**config.mk**
```make
export PLATFORM = asap7
export DESIGN_NAME = amo_exec_unit
export DESIGN_NICKNAME = d
export VERILOG_FILES = /design/src/rtl/aquila_amo_pkg.sv /design/src/rtl/amo_alu.sv /design/src/rtl/amo_exec_unit.sv
export SDC_FILE = /design/constraint.sdc
export NUM_CORES = 1
export LEC_CHECK = 0
export ABC_CLOCK_PERIOD_IN_PS = 550
export BUFFER_PORTS_ARGS = -buffer_cell BUFx2_ASAP7_75t_R
export CAP_MARGIN = 20
export CORE_AREA = 1 1 27.3 27.5
export CORNER = TC
export CTS_CLUSTER_DIAMETER = 50
export DETAILED_ROUTE_END_ITERATION = 12
export DIE_AREA = 0 0 28.3 28.5
export PLACE_DENSITY = 0.64
export SLEW_MARGIN = 10
export SYNTH_ARGS = -nofsm -noshare
export SYNTH_HDL_FRONTEND = slang
export SYNTH_SLANG_ARGS = --single-unit
```
**constraint.sdc**
```tcl
# times in ps, capacitances in fF
create_clock -name clk_i -period 550 [get_ports clk_i]
set_input_delay 110 -clock clk_i [delete_from_list [all_inputs] [get_ports clk_i]]
set_output_delay 110 -clock clk_i [all_outputs]
set_load 0.5 [all_outputs]
```
**src/rtl/aquila_amo_pkg.sv**
```systemverilog
// aquila_amo_pkg: funct5 encodings, FSM states and helpers shared by the AMO unit
package aquila_amo_pkg;
    localparam logic [4:0] F5_ADD  = 5'b00000;
    localparam logic [4:0] F5_SWAP = 5'b00001;
    localparam logic [4:0] F5_LR   = 5'b00010;
    localparam logic [4:0] F5_SC   = 5'b00011;
    localparam logic [4:0] F5_XOR  = 5'b00100;
    localparam logic [4:0] F5_OR   = 5'b01000;
    localparam logic [4:0] F5_AND  = 5'b01100;
    localparam logic [4:0] F5_MIN  = 5'b10000;
    localparam logic [4:0] F5_MAX  = 5'b10100;
    localparam logic [4:0] F5_MINU = 5'b11000;
    localparam logic [4:0] F5_MAXU = 5'b11100;

    typedef enum logic [2:0] {
        S_IDLE, S_RD, S_RD_WAIT, S_WR, S_WR_WAIT, S_DONE
    } amo_state_e;

    // True for read-modify-write atomics; LR, SC and unknown codes never write back
    function automatic logic amo_writes(input logic [4:0] f);
        return f inside {F5_ADD, F5_SWAP, F5_XOR, F5_OR, F5_AND,
                         F5_MIN, F5_MAX, F5_MINU, F5_MAXU};
    endfunction
endpackage

```
**src/rtl/amo_alu.sv**
```systemverilog
// amo_alu: combinational new-value computation f(old, operand, funct5)
module amo_alu
    import aquila_amo_pkg::*;
#(
    parameter int XLEN = 32
) (
    input  logic [XLEN-1:0] old,
    input  logic [XLEN-1:0] operand,
    input  logic [4:0]      funct5,
    output logic [XLEN-1:0] result
);
    logic lt_s, lt_u;

    assign lt_s = $signed(old) < $signed(operand);
    assign lt_u = old < operand;

    // Select the value to store back; unknown codes return old unchanged
    always_comb begin
        result = old;
        case (funct5)
            F5_SWAP: result = operand;
            F5_ADD:  result = old + operand;
            F5_XOR:  result = old ^ operand;
            F5_AND:  result = old & operand;
            F5_OR:   result = old | operand;
            F5_MIN:  result = lt_s ? old : operand;
            F5_MAX:  result = lt_s ? operand : old;
            F5_MINU: result = lt_u ? old : operand;
            F5_MAXU: result = lt_u ? operand : old;
            default: result = old;
        endcase
    end
endmodule

```
**src/rtl/amo_exec_unit.sv**
```systemverilog
// amo_exec_unit: executes loads, stores, LR/SC and AMOs against memory with per-core reservations
`ifndef CORE_NUMS
`define CORE_NUMS 4
`endif
module amo_exec_unit
    import aquila_amo_pkg::*;
#(
    parameter int XLEN           = 32,
    parameter int CORE_NUMS      = `CORE_NUMS,
    parameter int CORE_NUMS_BITS = (CORE_NUMS == 1) ? 1 : $clog2(CORE_NUMS)
) (
    input  logic                      clk_i,
    input  logic                      rst_i,
    input  logic [CORE_NUMS_BITS-1:0] AMO_id_i,
    input  logic                      AMO_strobe_i,
    input  logic [XLEN-1:0]           AMO_addr_i,
    input  logic                      AMO_rw_i,
    input  logic [XLEN-1:0]           AMO_data_i,
    input  logic                      AMO_is_amo_i,
    input  logic [4:0]                AMO_amo_type_i,
    output logic                      AMO_data_ready_o,
    output logic [XLEN-1:0]           AMO_data_o,
    output logic                      M_strobe_o,
    output logic [XLEN-1:0]           M_addr_o,
    output logic                      M_rw_o,
    output logic [XLEN-1:0]           M_data_o,
    input  logic [XLEN-1:0]           M_data_i,
    input  logic                      M_ready_i,
    input  logic                      inv_strobe_i,
    input  logic [XLEN-1:0]           inv_addr_i
);
    amo_state_e                state;
    logic [CORE_NUMS_BITS-1:0] id_q;
    logic [XLEN-1:0]           data_q;
    logic [4:0]                type_q;
    logic                      rw_q, amo_q;
    logic [CORE_NUMS-1:0]      rsv_valid;
    logic [XLEN-1:0]           rsv_word [CORE_NUMS];
    logic [XLEN-1:0]           alu_out, cur_word, inv_word;
    logic                      is_sc, is_lr, need_read, inv_hit, sc_ok, lr_set, wr_done, sc_clr;

    // Words are compared as address >> 2 so the byte offset never matters
    assign cur_word  = M_addr_o >> 2;
    assign inv_word  = inv_addr_i >> 2;
    assign is_sc     = amo_q && type_q == F5_SC;
    assign is_lr     = amo_q && type_q == F5_LR;
    assign need_read = amo_q ? !is_sc : !rw_q;
    assign inv_hit   = inv_strobe_i && inv_word == cur_word;
    assign sc_ok     = rsv_valid[id_q] && rsv_word[id_q] == cur_word && !inv_hit;
    assign lr_set    = state == S_RD_WAIT && M_ready_i && is_lr;
    assign wr_done   = state == S_WR_WAIT && M_ready_i;
    assign sc_clr    = state == S_RD && is_sc;

    assign M_strobe_o       = (state == S_RD && need_read) || state == S_WR;
    assign AMO_data_ready_o = state == S_DONE;

    amo_alu #(.XLEN(XLEN)) u_alu (
        .old     (M_data_i),
        .operand (data_q),
        .funct5  (type_q),
        .result  (alu_out)
    );

    // Request sequencing: S_RD either reads or, for stores and SC, decides the write directly
    always_ff @(posedge clk_i) begin
        if (rst_i) begin
            state      <= S_IDLE;
            id_q       <= '0;
            data_q     <= '0;
            type_q     <= '0;
            rw_q       <= 1'b0;
            amo_q      <= 1'b0;
            M_addr_o   <= '0;
            M_rw_o     <= 1'b0;
            M_data_o   <= '0;
            AMO_data_o <= '0;
        end else begin
            case (state)
                S_IDLE: if (AMO_strobe_i) begin
                    state    <= S_RD;
                    id_q     <= AMO_id_i;
                    data_q   <= AMO_data_i;
                    type_q   <= AMO_amo_type_i;
                    rw_q     <= AMO_rw_i;
                    amo_q    <= AMO_is_amo_i;
                    M_addr_o <= AMO_addr_i;
                    M_rw_o   <= 1'b0;
                end
                S_RD: begin
                    state      <= need_read ? S_RD_WAIT : (is_sc && !sc_ok) ? S_DONE : S_WR;
                    M_rw_o     <= !need_read && (!is_sc || sc_ok);
                    M_data_o   <= data_q;
                    AMO_data_o <= {{(XLEN-1){1'b0}}, is_sc && !sc_ok};
                end
                S_RD_WAIT: if (M_ready_i) begin
                    state      <= (amo_q && amo_writes(type_q)) ? S_WR : S_DONE;
                    M_rw_o     <= amo_q && amo_writes(type_q);
                    M_data_o   <= alu_out;
                    AMO_data_o <= M_data_i;
                end
                S_WR:      state <= S_WR_WAIT;
                S_WR_WAIT: if (M_ready_i) state <= S_DONE;
                S_DONE:    state <= S_IDLE;
                default:   state <= S_IDLE;
            endcase
        end
    end

    // Reservations: LR sets (unless invalidated the same cycle); SC, own writes and snoops clear
    always_ff @(posedge clk_i) begin
        if (rst_i) begin
            rsv_valid <= '0;
        end else begin
            for (int i = 0; i < CORE_NUMS; i++) begin
                if (lr_set && id_q == CORE_NUMS_BITS'(i)) begin
                    rsv_valid[i] <= !inv_hit;
                    rsv_word[i]  <= cur_word;
                end else if ((inv_strobe_i && rsv_word[i] == inv_word) ||
                             (wr_done && rsv_word[i] == cur_word) ||
                             (sc_clr && id_q == CORE_NUMS_BITS'(i))) begin
                    rsv_valid[i] <= 1'b0;
                end
            end
        end
    end
endmodule

```
# Word level (Yosys, flattened, before mapping)

Memories as Yosys holds them, arrays and structs flattened. A register that Yosys moved wholly into a read port is not among the register bits.
Index checks and enable logic that the tools add are counted.

Reductions and logical operators: 61
Add/sub/neg operators: 1
Equal/unequal tests: 31
Multiplexer cells: 53
$lt $le $gt $ge: 3
Bitwise gates (word level): 3

Operator list:

| kind                 | count |
|---|---|
| $eq A32 B30 Y1       | 9 |
| $pmux W32 S9         | 1 |
| $mux W32             | 6 |
| $pmux W32 S2         | 2 |
| $mux W30             | 3 |
| $reduce_or A30 Y1    | 3 |
| $lt A32 B32 Y1       | 2 |
| $add A32 B32 Y32     | 1 |
| $and A32 B32 Y32     | 1 |
| $or A32 B32 Y32      | 1 |
| $xor A32 B32 Y32     | 1 |
| $eq A30 B30 Y1       | 1 |
| $logic_and A1 B1 Y1  | 29 |
| $mux W1              | 27 |
| $eq A5 B5 Y1 const B | 4 |
| $mux W3              | 6 |
| $pmux W3 S5          | 1 |
| $eq A5 B2 Y1 const B | 2 |
| $eq A5 B4 Y1 const B | 2 |
| $logic_or A1 B1 Y1   | 10 |
| $mux W2              | 5 |
| $reduce_bool A2 Y1   | 5 |
| $reduce_bool A9 Y1   | 1 |
| $eq A3 B2 Y1 const B | 2 |
| other kinds (17)     | 27 |

Bits in registers: 145
Memories kept: 1
Memory bits (writable): 120
Output and inout port bits: 99

Memories:

| memory   | depth | width | read ports | clocked after Yosys merged registers in | write ports | RTL line            | source |
|---|---|---|---|---|---|---|---|
| rsv_word | 4     | 30    | 5          | 1                                       | 1           | amo_exec_unit.sv:38 | `logic [XLEN-1:0] rsv_word [CORE_NUMS];` |

# Depth between registers and ports, before layout

Gate-level depths: netlist of run 1.

Depth after elaboration: 11
Mapped depth: 14
Depth with buffers taken out: 14

# Hierarchy

From an unflattened synthesis of run 1, not the netlist that was laid out.

Cell total of the unflattened synthesis: 2426
Area total of the unflattened synthesis: 297.928 µm²

By module, submodules not included:

| module        | instances | cells each | seq. area each (µm²) | area each (µm²) |
|---|---|---|---|---|
| amo_exec_unit | 1         | 1606       | 77.857               | 214.545 |
| amo_alu       | 1         | 820        | 0.000                | 83.383 |

# Worst setup path before layout of run 1

No wires, ideal clock.

Kind: input port to flip-flop
Start: in M_data_i[10]
End: reg M_data_o[16]
Setup slack: 31.9 ps
Data arrival time: 497.9 ps
Stages on the path: 13
Setup time: 20.1 ps
Cell sequence: BUFx6f -> XNOR2x1 -> OR4x1 -> OR5x1 -> OA211x2 -> OA211x2 -> OR3x1 -> OA211x2 -> BUFx6f -> NAND2x2 -> BUFx6f -> AO221x1 -> OA211x2

Word-level cells in the longest chain between the ends: 5
Elaborated cells on any way between the ends: 10
Those cells by class: add/sub: 1; order compare: 2; mux: 7

Ends and longest elaborated chain:

| item                                     | RTL line                     | source |
|---|---|---|
| start: declaration                       | amo_exec_unit.sv:27          | `input logic [XLEN-1:0] M_data_i,` |
| $lt A32 B32 Y1, on equally long branches | amo_alu.sv:15, amo_alu.sv:14 |  |
| $mux W32, on equally long branches       | n/a                          |  |
| $pmux W32 S9 (*)                         | amo_alu.sv:20                | `case (funct5)` |
| $mux W32 (*)                             | amo_exec_unit.sv:95          | `S_RD_WAIT: if (M_ready_i) begin` |
| $pmux W32 S2 (*)                         | amo_exec_unit.sv:78          | `case (state)` |
| end signal: assignment                   | amo_exec_unit.sv:92          | `M_data_o <= data_q;` |
| end signal: assignment                   | amo_exec_unit.sv:98          | `M_data_o <= alu_out;` |
| end: declaration                         | amo_exec_unit.sv:26          | `output logic [XLEN-1:0] M_data_o,` |

Mark *: on every way between the ends. The rest lies on a longest branch, timed or not. The select of a mux whose other input is x is not followed.
A chain may end at the register's enable or synchronous reset.

==> results by group, run 1 <==
Status
  • Outcome: completed

Drt
  • Drt total wl: slightly above 10,000 um
  • Initial drt markers: about 710
  • Number of search-and-repair iterations in the first detailed-routing pass: 6
  • Per-cell routed wire length: about 3.4 um
  • Total M4 wirelength after detailed routing: about 1400 um
  • DRC violations left: 0
  • Via density per instance: slightly below 9
  • M3 Routed Length: between 4000 and 5000 um
  • Wire length on M2: 3440 um
  • Overall via count from detail_route: 26,100
  • Remaining antenna violation count: 0

Synth
  • Part of the Yosys area used for sequential elements: 0.253
  • Parity-gate share of the synthesized area counting xor and xnor cells: 0.127
  • Top FF cell, synth: DFFHQNx1
  • Post-Syn Nets: about 2,700
  • Proportion of netlist area held by the largest area contributor: 0.253
  • Fraction of registers with async set/reset: 0
  • Adder-Cell Fraction of Synth Area: 0.0143
  • Synthesized flop and latch total: 267
  • Number of library cell types mapped by synthesis: 43
  • Synthesized area per cell: between 0.1 and 0.15 um2
  • Synth top area cells: DFFHQNx1 25%, XNOR2x2 7.5%, OA21x2 7.0%
  • Number of warnings reported in the yosys synthesis log: 1
  • Combinational family with the most area after synthesis: compound AO/OA/AOI/OAI gates
  • Area fraction in compound gates after synthesis: 0.313
  • Cell type with the largest total area after synthesis: DFFHQNx1
  • Syn Std Cell Area: around 310 um2
  • Area share of and/or/nand/nor cells after synthesis: 0.198
  • Number of instances in the synthesized netlist: about 2,500

Setup path
  • Capturing element type of the critical path: flop
  • Critical path class: reg2reg
  • Worst setup SP type: flop
  • Worst path required time: ~630 ps
  • Count of cells along the worst register-to-register path: 11
  • Data arrival time of the critical path: slightly above 600 ps
  • Register-to-register setup slack: between 20 and 30 ps
  • Biggest fanout along the worst timing path: 53
  • Endpoint of the most critical register-to-register path: AMO_data_o[0]
  • Worst setup path end: AMO_data_o[0]

Clock network
  • Cts repair resizes: 0
  • Clk root buf: BUFx8
  • Clock Tree Buf Depth: 3
  • CTS clock-pin slew for the worst setup and hold paths: approximately 19 ps
  • H-tree depth: 1
  • Total clock sinks: 267
  • TritonCTS clock tree: done
  • Worst skew pair latency: between 90 and 100 ps
  • # hold bufs at CTS: 0
  • Count of buffers added by post-CTS timing repair for setup: 0
  • Inserted Clock Buffers: 19

STA
  • Relative slew margins: 0.237
  • Hold Violations, Final: 0
  • Worst clock skew: 13.2 ps
  • Achievable Freq: around 1900 MHz
  • Clock period minus worst slack: roughly 520 ps
  • Number of pins exceeding their max-slew limit in the final report: 0
  • Final period utilization: 0.952
  • Min setup slack post-route: 26.1 ps
  • Worst hold slack: ~47 ps
  • Final setup violation count: 0
  • RSZ-0062 raised after global routing: no
  • Slew at the pin with the worst max-slew slack: around 240 ps

Pwr
  • Power per cell area: just under 7000 nW/um2
  • Static leakage power: approximately 310 nW
  • Worst vdd rail ir drop: around 3.4 mV

Floorplan
  • Full die area: 807 um2
  • Starting density of the core: 0.447
  • Chip Height: roughly 29 um
  • Overall die width: 28.3 um
  • Cell row count: between 90 and 100
  • Boundary Pins: approximately 240
  • Std-Cell Core Area: between 600 and 700 um2

Placement
  • Pre-CTS setup slack: -2.55 ps
  • IO buf count: between 200 and 250
  • Post-detailed-placement half-perimeter wirelength: approximately 7700 um
  • Placed Instance Area: between 300 and 400 um2
  • Routability-driven placement congestion ratio: between 0.7 and 0.8

Global routing
  • Grt ovf: 0
  • Combined global-route utilization of all metal layers: 0.143
  • First-pass GRT wire length: ~14,000 um
  • Vias in the first global route: roughly 23,000
  • Maximum number of pins on one net before global-route repair: around 130

Finish
  • Area of all placed cells without fillers: 336 um2
  • Share of final-layout standard cells stronger than drive strength 1: 0.448
  • Final layout net count: roughly 2,900
  • Number of inserted diodes: 0
  • Utilization after layout: 0.489
  • Growth of design area from synthesis to finish: 9.47%

Min path
  • Tightest Hold Check Type: in2reg

Job
  • Maxcap violations: 0
==> where the power goes <==
part           switching, W  internal (W)  total (W)
Clock              0.000254      0.000256   0.000510
Sequential        0.0000660      0.000667   0.000733
Combinational      0.000541      0.000534    0.00108
==> final cells by class <==
type / instances / area (um2)
flip-flops and latches: 267 / 77.9
inverters: 248 / 10.9
clock buffers: 21 / 6.17
well taps: 243 / 7.09
clock inverters: 13 / 2.48
multi-input cells: 1793 / 200
fillers: 3668 / 351
repair buffers: 392 / 31.5
==> worst min-delay path by stage <==
stage	startpoint	to	slack (ps)	depth (start not counted)
2_1_floorplan	M_data_o[13]	M_data_o[13]	59	1
3_3_place_gp	M_data_o[3]	M_data_o[3]	63	1
3_5_place_dp	M_data_o[6]	M_data_o[6]	62	1
4_1_cts	AMO_data_i[9]	data_q[9]	41	2
5_1_grt	AMO_data_i[6]	data_q[6]	42	2
6_report	AMO_addr_i[21]	M_addr_o[21]	47	2
==> routing by layer <==
layer / track usage / up-vias / share of wire
M7: 0 / - / 0
M5: 0.0378 / 5 / 0.043
M4: 0.0453 / 335 / 0.13
M6: 0 / 0 / 0.00079
M3: 0.293 / 2205 / 0.48
M2: 0.322 / 14300 / 0.34
M1: - / 9239 / -
==> cell usage after synthesis (all sizes together), types with 43 or more instances <==
cell type and n:
OR3 69, AO22 54, OAI22 43, NOR2 57
OA21 211, AND2 114, OA211 156, AO221 52
INV 248, XOR2 91, NAND2 234, DFFHQN 267
AO21 193, BUF 241, XNOR2 152, OR4 57
==> critical path, cell delays in order (launching register included) <==
cell and delay [ps]:
DFFHQNx2 79, BUFx10 40, OA211x2 57, AO21x1 24, XNOR2x2 30, AND5x1 42
AND4x1 41, AND4x1 41, OR3x1 30, NOR2x1 19, OR3x1 38, OA211x2 39
==> flip-flops by register name, indices dropped and copies added (netlist names), named ones only <==
register / cells
rsv_word: 120
AMO_data_o: 32
M_addr_o: 32
M_data_o: 32
data_q: 32
type_q: 5
rsv_valid: 4
state: 3
id_q: 2
M_rw_o: 1
amo_q: 1
rw_q: 1
==> stage by stage <==
step                      instances  setup TNS, ps  total power, W
after floorplan                2549              0         0.00161
after global placement         2943          -4.08         0.00181
after detailed placement       2943          -5.09         0.00181
after CTS                      2977              0         0.00231
after global routing           2977              0         0.00238
final                          2977              0         0.00232
==> layout by cell type (no fill, tap or decap), types with 114 or more instances in the layout <==
master,synthesis,final
XNOR2x2,143,143
OA21x2,211,211
BUFx2,221,239
DFFHQNx1,267,266
BUFx3,13,144
INVx1,248,247
AND2x2,114,114
AO21x1,193,193
OA211x2,156,156
NAND2x1,233,233
==> cell families after synthesis <==
| kind of cell | Yosys count |
|---|---|
| fa+ha+maj | 33 |
| buf+inv | 489 |
| simple gates | 666 |
| flops | 267 |
| xor+xnor | 243 |
| compound gates | 851 |
(Power assumes the default switching activity.)
==> run 2: changes to the inputs <==
--- a/config.mk
+++ b/config.mk
@@ -16,2 +16,3 @@
 export PLACE_DENSITY = 0.64
+export REMOVE_ABC_BUFFERS = 1
 export SLEW_MARGIN = 10
==> constraint.sdc (replaced) <==
# times in ps, capacitances in fF
create_clock -name clk_i -period 550 [get_ports clk_i]
set_input_delay 27.5 -clock clk_i [delete_from_list [all_inputs] [get_ports clk_i]]
set_output_delay 27.5 -clock clk_i [all_outputs]
set_load 0.5 [all_outputs]
==> results by group, run 2 (synthesis results as in run 1) <==
Global routing
  • Maximum number of pins on one net before global-route repair: 127 (unchanged)
  • M4 capacity usage during global routing: 0.0387 (-0.00659)
  • Grt ovf: 0 (unchanged)
  • Global routing M3 resource utilization: 0.296 (+0.00297)
  • Combined global-route utilization of all metal layers: 0.140 (-0.00320)
  • GR Layer Usage M2: 0.305 (-0.0165)
  • Global route hottest layer: M2
  • Vias in the first global route: 23,500 (+3.5%)
  • First-pass GRT wire length: 14,100 um (-1.2%)

Floorplan
  • Overall die width: 28.3 um (unchanged)
  • Boundary Pins: 241 (unchanged)
  • Std-Cell Core Area: 687 um2 (unchanged)
  • Cell row count: 97 (unchanged)
  • Starting density of the core: 0.447 (unchanged)
  • Chip Height: 28.5 um (unchanged)
  • Full die area: 807 um2 (unchanged)

STA
  • Hold Violations, Final: 0 (unchanged)
  • Relative slew margins: 0.382 (+0.145)
  • Sum of negative setup slack: 0 ps (unchanged)
  • Clock period minus worst slack: 520 ps (-3.52 ps)
  • Min setup slack post-route: 29.7 ps (+3.52 ps)
  • Final period utilization: 0.946 (-0.00639)
  • RSZ-0062 raised after global routing: no
  • Worst clock skew: 11.2 ps (-2.08 ps)
  • Achievable Freq: 1920 MHz (+0.68%)
  • Number of pins exceeding their max-slew limit in the final report: 0 (unchanged)
  • Final setup violation count: 0 (unchanged)
  • Slew at the pin with the worst max-slew slack: 198 ps (-46.3 ps)

Pwr
  • Worst vdd rail ir drop: 3.16 mV (-7.7%)
  • Static leakage power: 320 nW (+2.9%)
  • Power per cell area: 6730 nW/um2 (-2.3%)

Clock network
  • TritonCTS clock tree: done
  • H-tree depth: 1 (unchanged)
  • Inserted Clock Buffers: 18 (-1)
  • Clk root buf: BUFx8
  • Worst skew pair latency: 94 ps (about the same)
  • CTS clock-pin slew for the worst setup and hold paths: 18 ps (about the same)
  • Clock Tree Buf Depth: 3 (unchanged)
  • Total clock sinks: 267 (unchanged)
  • Count of buffers added by post-CTS timing repair for setup: 0 (unchanged)

Setup path
  • Most used cell along the critical path: OA211x2
  • Delay of the slowest cell on the worst path: 66 ps (-12 ps)
  • Critical path buffer and inverter count: 1 (unchanged)
  • Cell breakdown of the critical path: XNOR2x2 > OR4x1 > OR5x1 > OA211x2 > OA211x2 > NOR2x2 > AND4x1 > AO211x2 > BUFx3 > AO221x1 > NOR2x1 > AOI21x1
  • Register-to-register setup slack: 30 ps (+4 ps)
  • Critical path class: reg2reg
  • Data arrival time of the critical path: 596 ps (-11 ps)
  • Biggest fanout along the worst timing path: 19 (-64%)
  • Kind of cell with the highest combined delay on the critical path: compound AO/OA/AOI/OAI gates
  • Worst path slowest cell: AO211x2
  • Worst setup SP type: flop
  • Worst path required time: 625 ps (-7 ps)
  • Capturing element type of the critical path: flop

Job
  • Maxcap violations: 0 (unchanged)

Drt
  • Drt total wl: 9810 um (-2.6%)
  • Via density per instance: 8.41 (-4.1%)
  • Number of search-and-repair iterations in the first detailed-routing pass: 4 (-2)
  • Remaining antenna violation count: 0 (unchanged)
  • Overall via count from detail_route: 26,400 (+0.94%)
  • Per-cell routed wire length: 3.13 um (-7.5%)
  • Initial drt markers: 681 (-3.7%)
  • DRC violations left: 0 (unchanged)

Finish
  • Number of flip-flops in the largest register: 120 (unchanged)
  • Growth of design area from synthesis to finish: 12.6%
  • Number of inserted diodes: 0 (unchanged)
  • Final-layout fill cell count: 3,620 (-1.3%)
  • Final layout net count: 3,023 (+5.6%)
  • Utilization after layout: 0.504 (+0.0141)
  • Share of final-layout standard cells stronger than drive strength 1: 0.478 (+0.0302)
  • Register area: 77.9 um2 (unchanged)
  • Register with the most flip-flops: rsv_word
  • Area of the multi-input gates: 200 um2 (unchanged)
  • Most common cell after layout, fill and taps aside: BUFx2
  • Area of all placed cells without fillers: 346 um2 (+2.9%)
  • Leading cell types in the layout, fill and taps excluded: 455 x BUFx2, 266 x DFFHQNx1, 247 x INVx1, 233 x NAND2x1, 211 x OA21x2

Min path
  • Tightest Hold Check Type: in2reg

Placement
  • Routability-driven placement congestion ratio: 0.679 (-3.9%)
  • Placed Instance Area: 323 um2 (-1.5%)
  • Pre-CTS setup slack: 36.2 ps (+38.8 ps)
  • IO buf count: 238 (unchanged)
  • Post-detailed-placement half-perimeter wirelength: 7200 um (-6.1%)

Status
  • Outcome: completed
==> run 2: cell count changes in the layout (fill, tap and decap cells not counted) <==
cell / previous run / this run
BUFx4f: 0 / 3
CKINVDCx12: 1 / 0
INVx3: 4 / 3
INVx5: 3 / 0
BUFx2: 239 / 455
BUFx10: 2 / 4
CKINVDCx5p33: 2 / 0
CKINVDCx8: 2 / 0
INVx8: 2 / 0
BUFx6f: 8 / 9
BUFx3: 144 / 91
==> run 2: worst register-to-register path, delay by kind of cell (launching register included) <==
kind	cells	stage delay [ps]
compound gates	5	186
xor+xnor	1	49
buf+inv	1	44
flops	1	60
simple gates	5	168
==> run 2: area by class of cell <==
class                   count  share of cell area
clock buffers              30              0.0216
clock inverters             2            0.000421
inverters                 248              0.0314
multi-input cells        1793               0.579
flip-flops and latches    267               0.225
well taps                 243              0.0205
repair buffers            552               0.122
==> run 2: through the flow <==
| stage | total power [W] | instances | hold slack, ps |
|---|---|---|---|
| 3_5_place_dp | 0.00179 | 2889 | 61.3 |
| 3_3_place_gp | 0.00179 | 2889 | 61.7 |
| 4_1_cts | 0.00232 | 3129 | 0.0145 |
| 5_1_grt | 0.00239 | 3135 | 0.101 |
| 2_1_floorplan | 0.00155 | 2308 | 22.2 |
| 6_report | 0.00233 | 3135 | 2.94 |
==> run 2: per-layer routing <==
| metal | up-vias | wire, um |
|---|---|---|
| M7 | - | 6 |
| M2 | 14200 | 3210 |
| M5 | 12 | 468 |
| M4 | 345 | 1300 |
| M3 | 2271 | 4810 |
| M6 | 2 | 7 |
| M1 | 9552 | - |
==> run 2: power by group <==
group,switching (W),internal [W],total (W),leakage (nW)
Sequential,0.0000612,0.000667,0.000729,58.7
Clock,0.000224,0.000283,0.000507,11.6
Combinational,0.000549,0.000545,0.00109,250
Total,0.000834,0.00149,0.00233,320
==> run 2: what timing repair did <==
item	in CTS	in global routing
endpoints found under the hold margin	104	6
gates resized for setup	0	0
hold buffers	208	6
==> run 2: final timing paths <==
check	startpoint	end	cells past startpoint
worst max-delay path	data_q[11]	M_data_o[26]	12
worst min-delay path	AMO_addr_i[5]	M_addr_o[5]	4
worst max register to register	data_q[11]	M_data_o[26]	12
worst min register to register	M_data_o[7]	M_data_o[7]	1
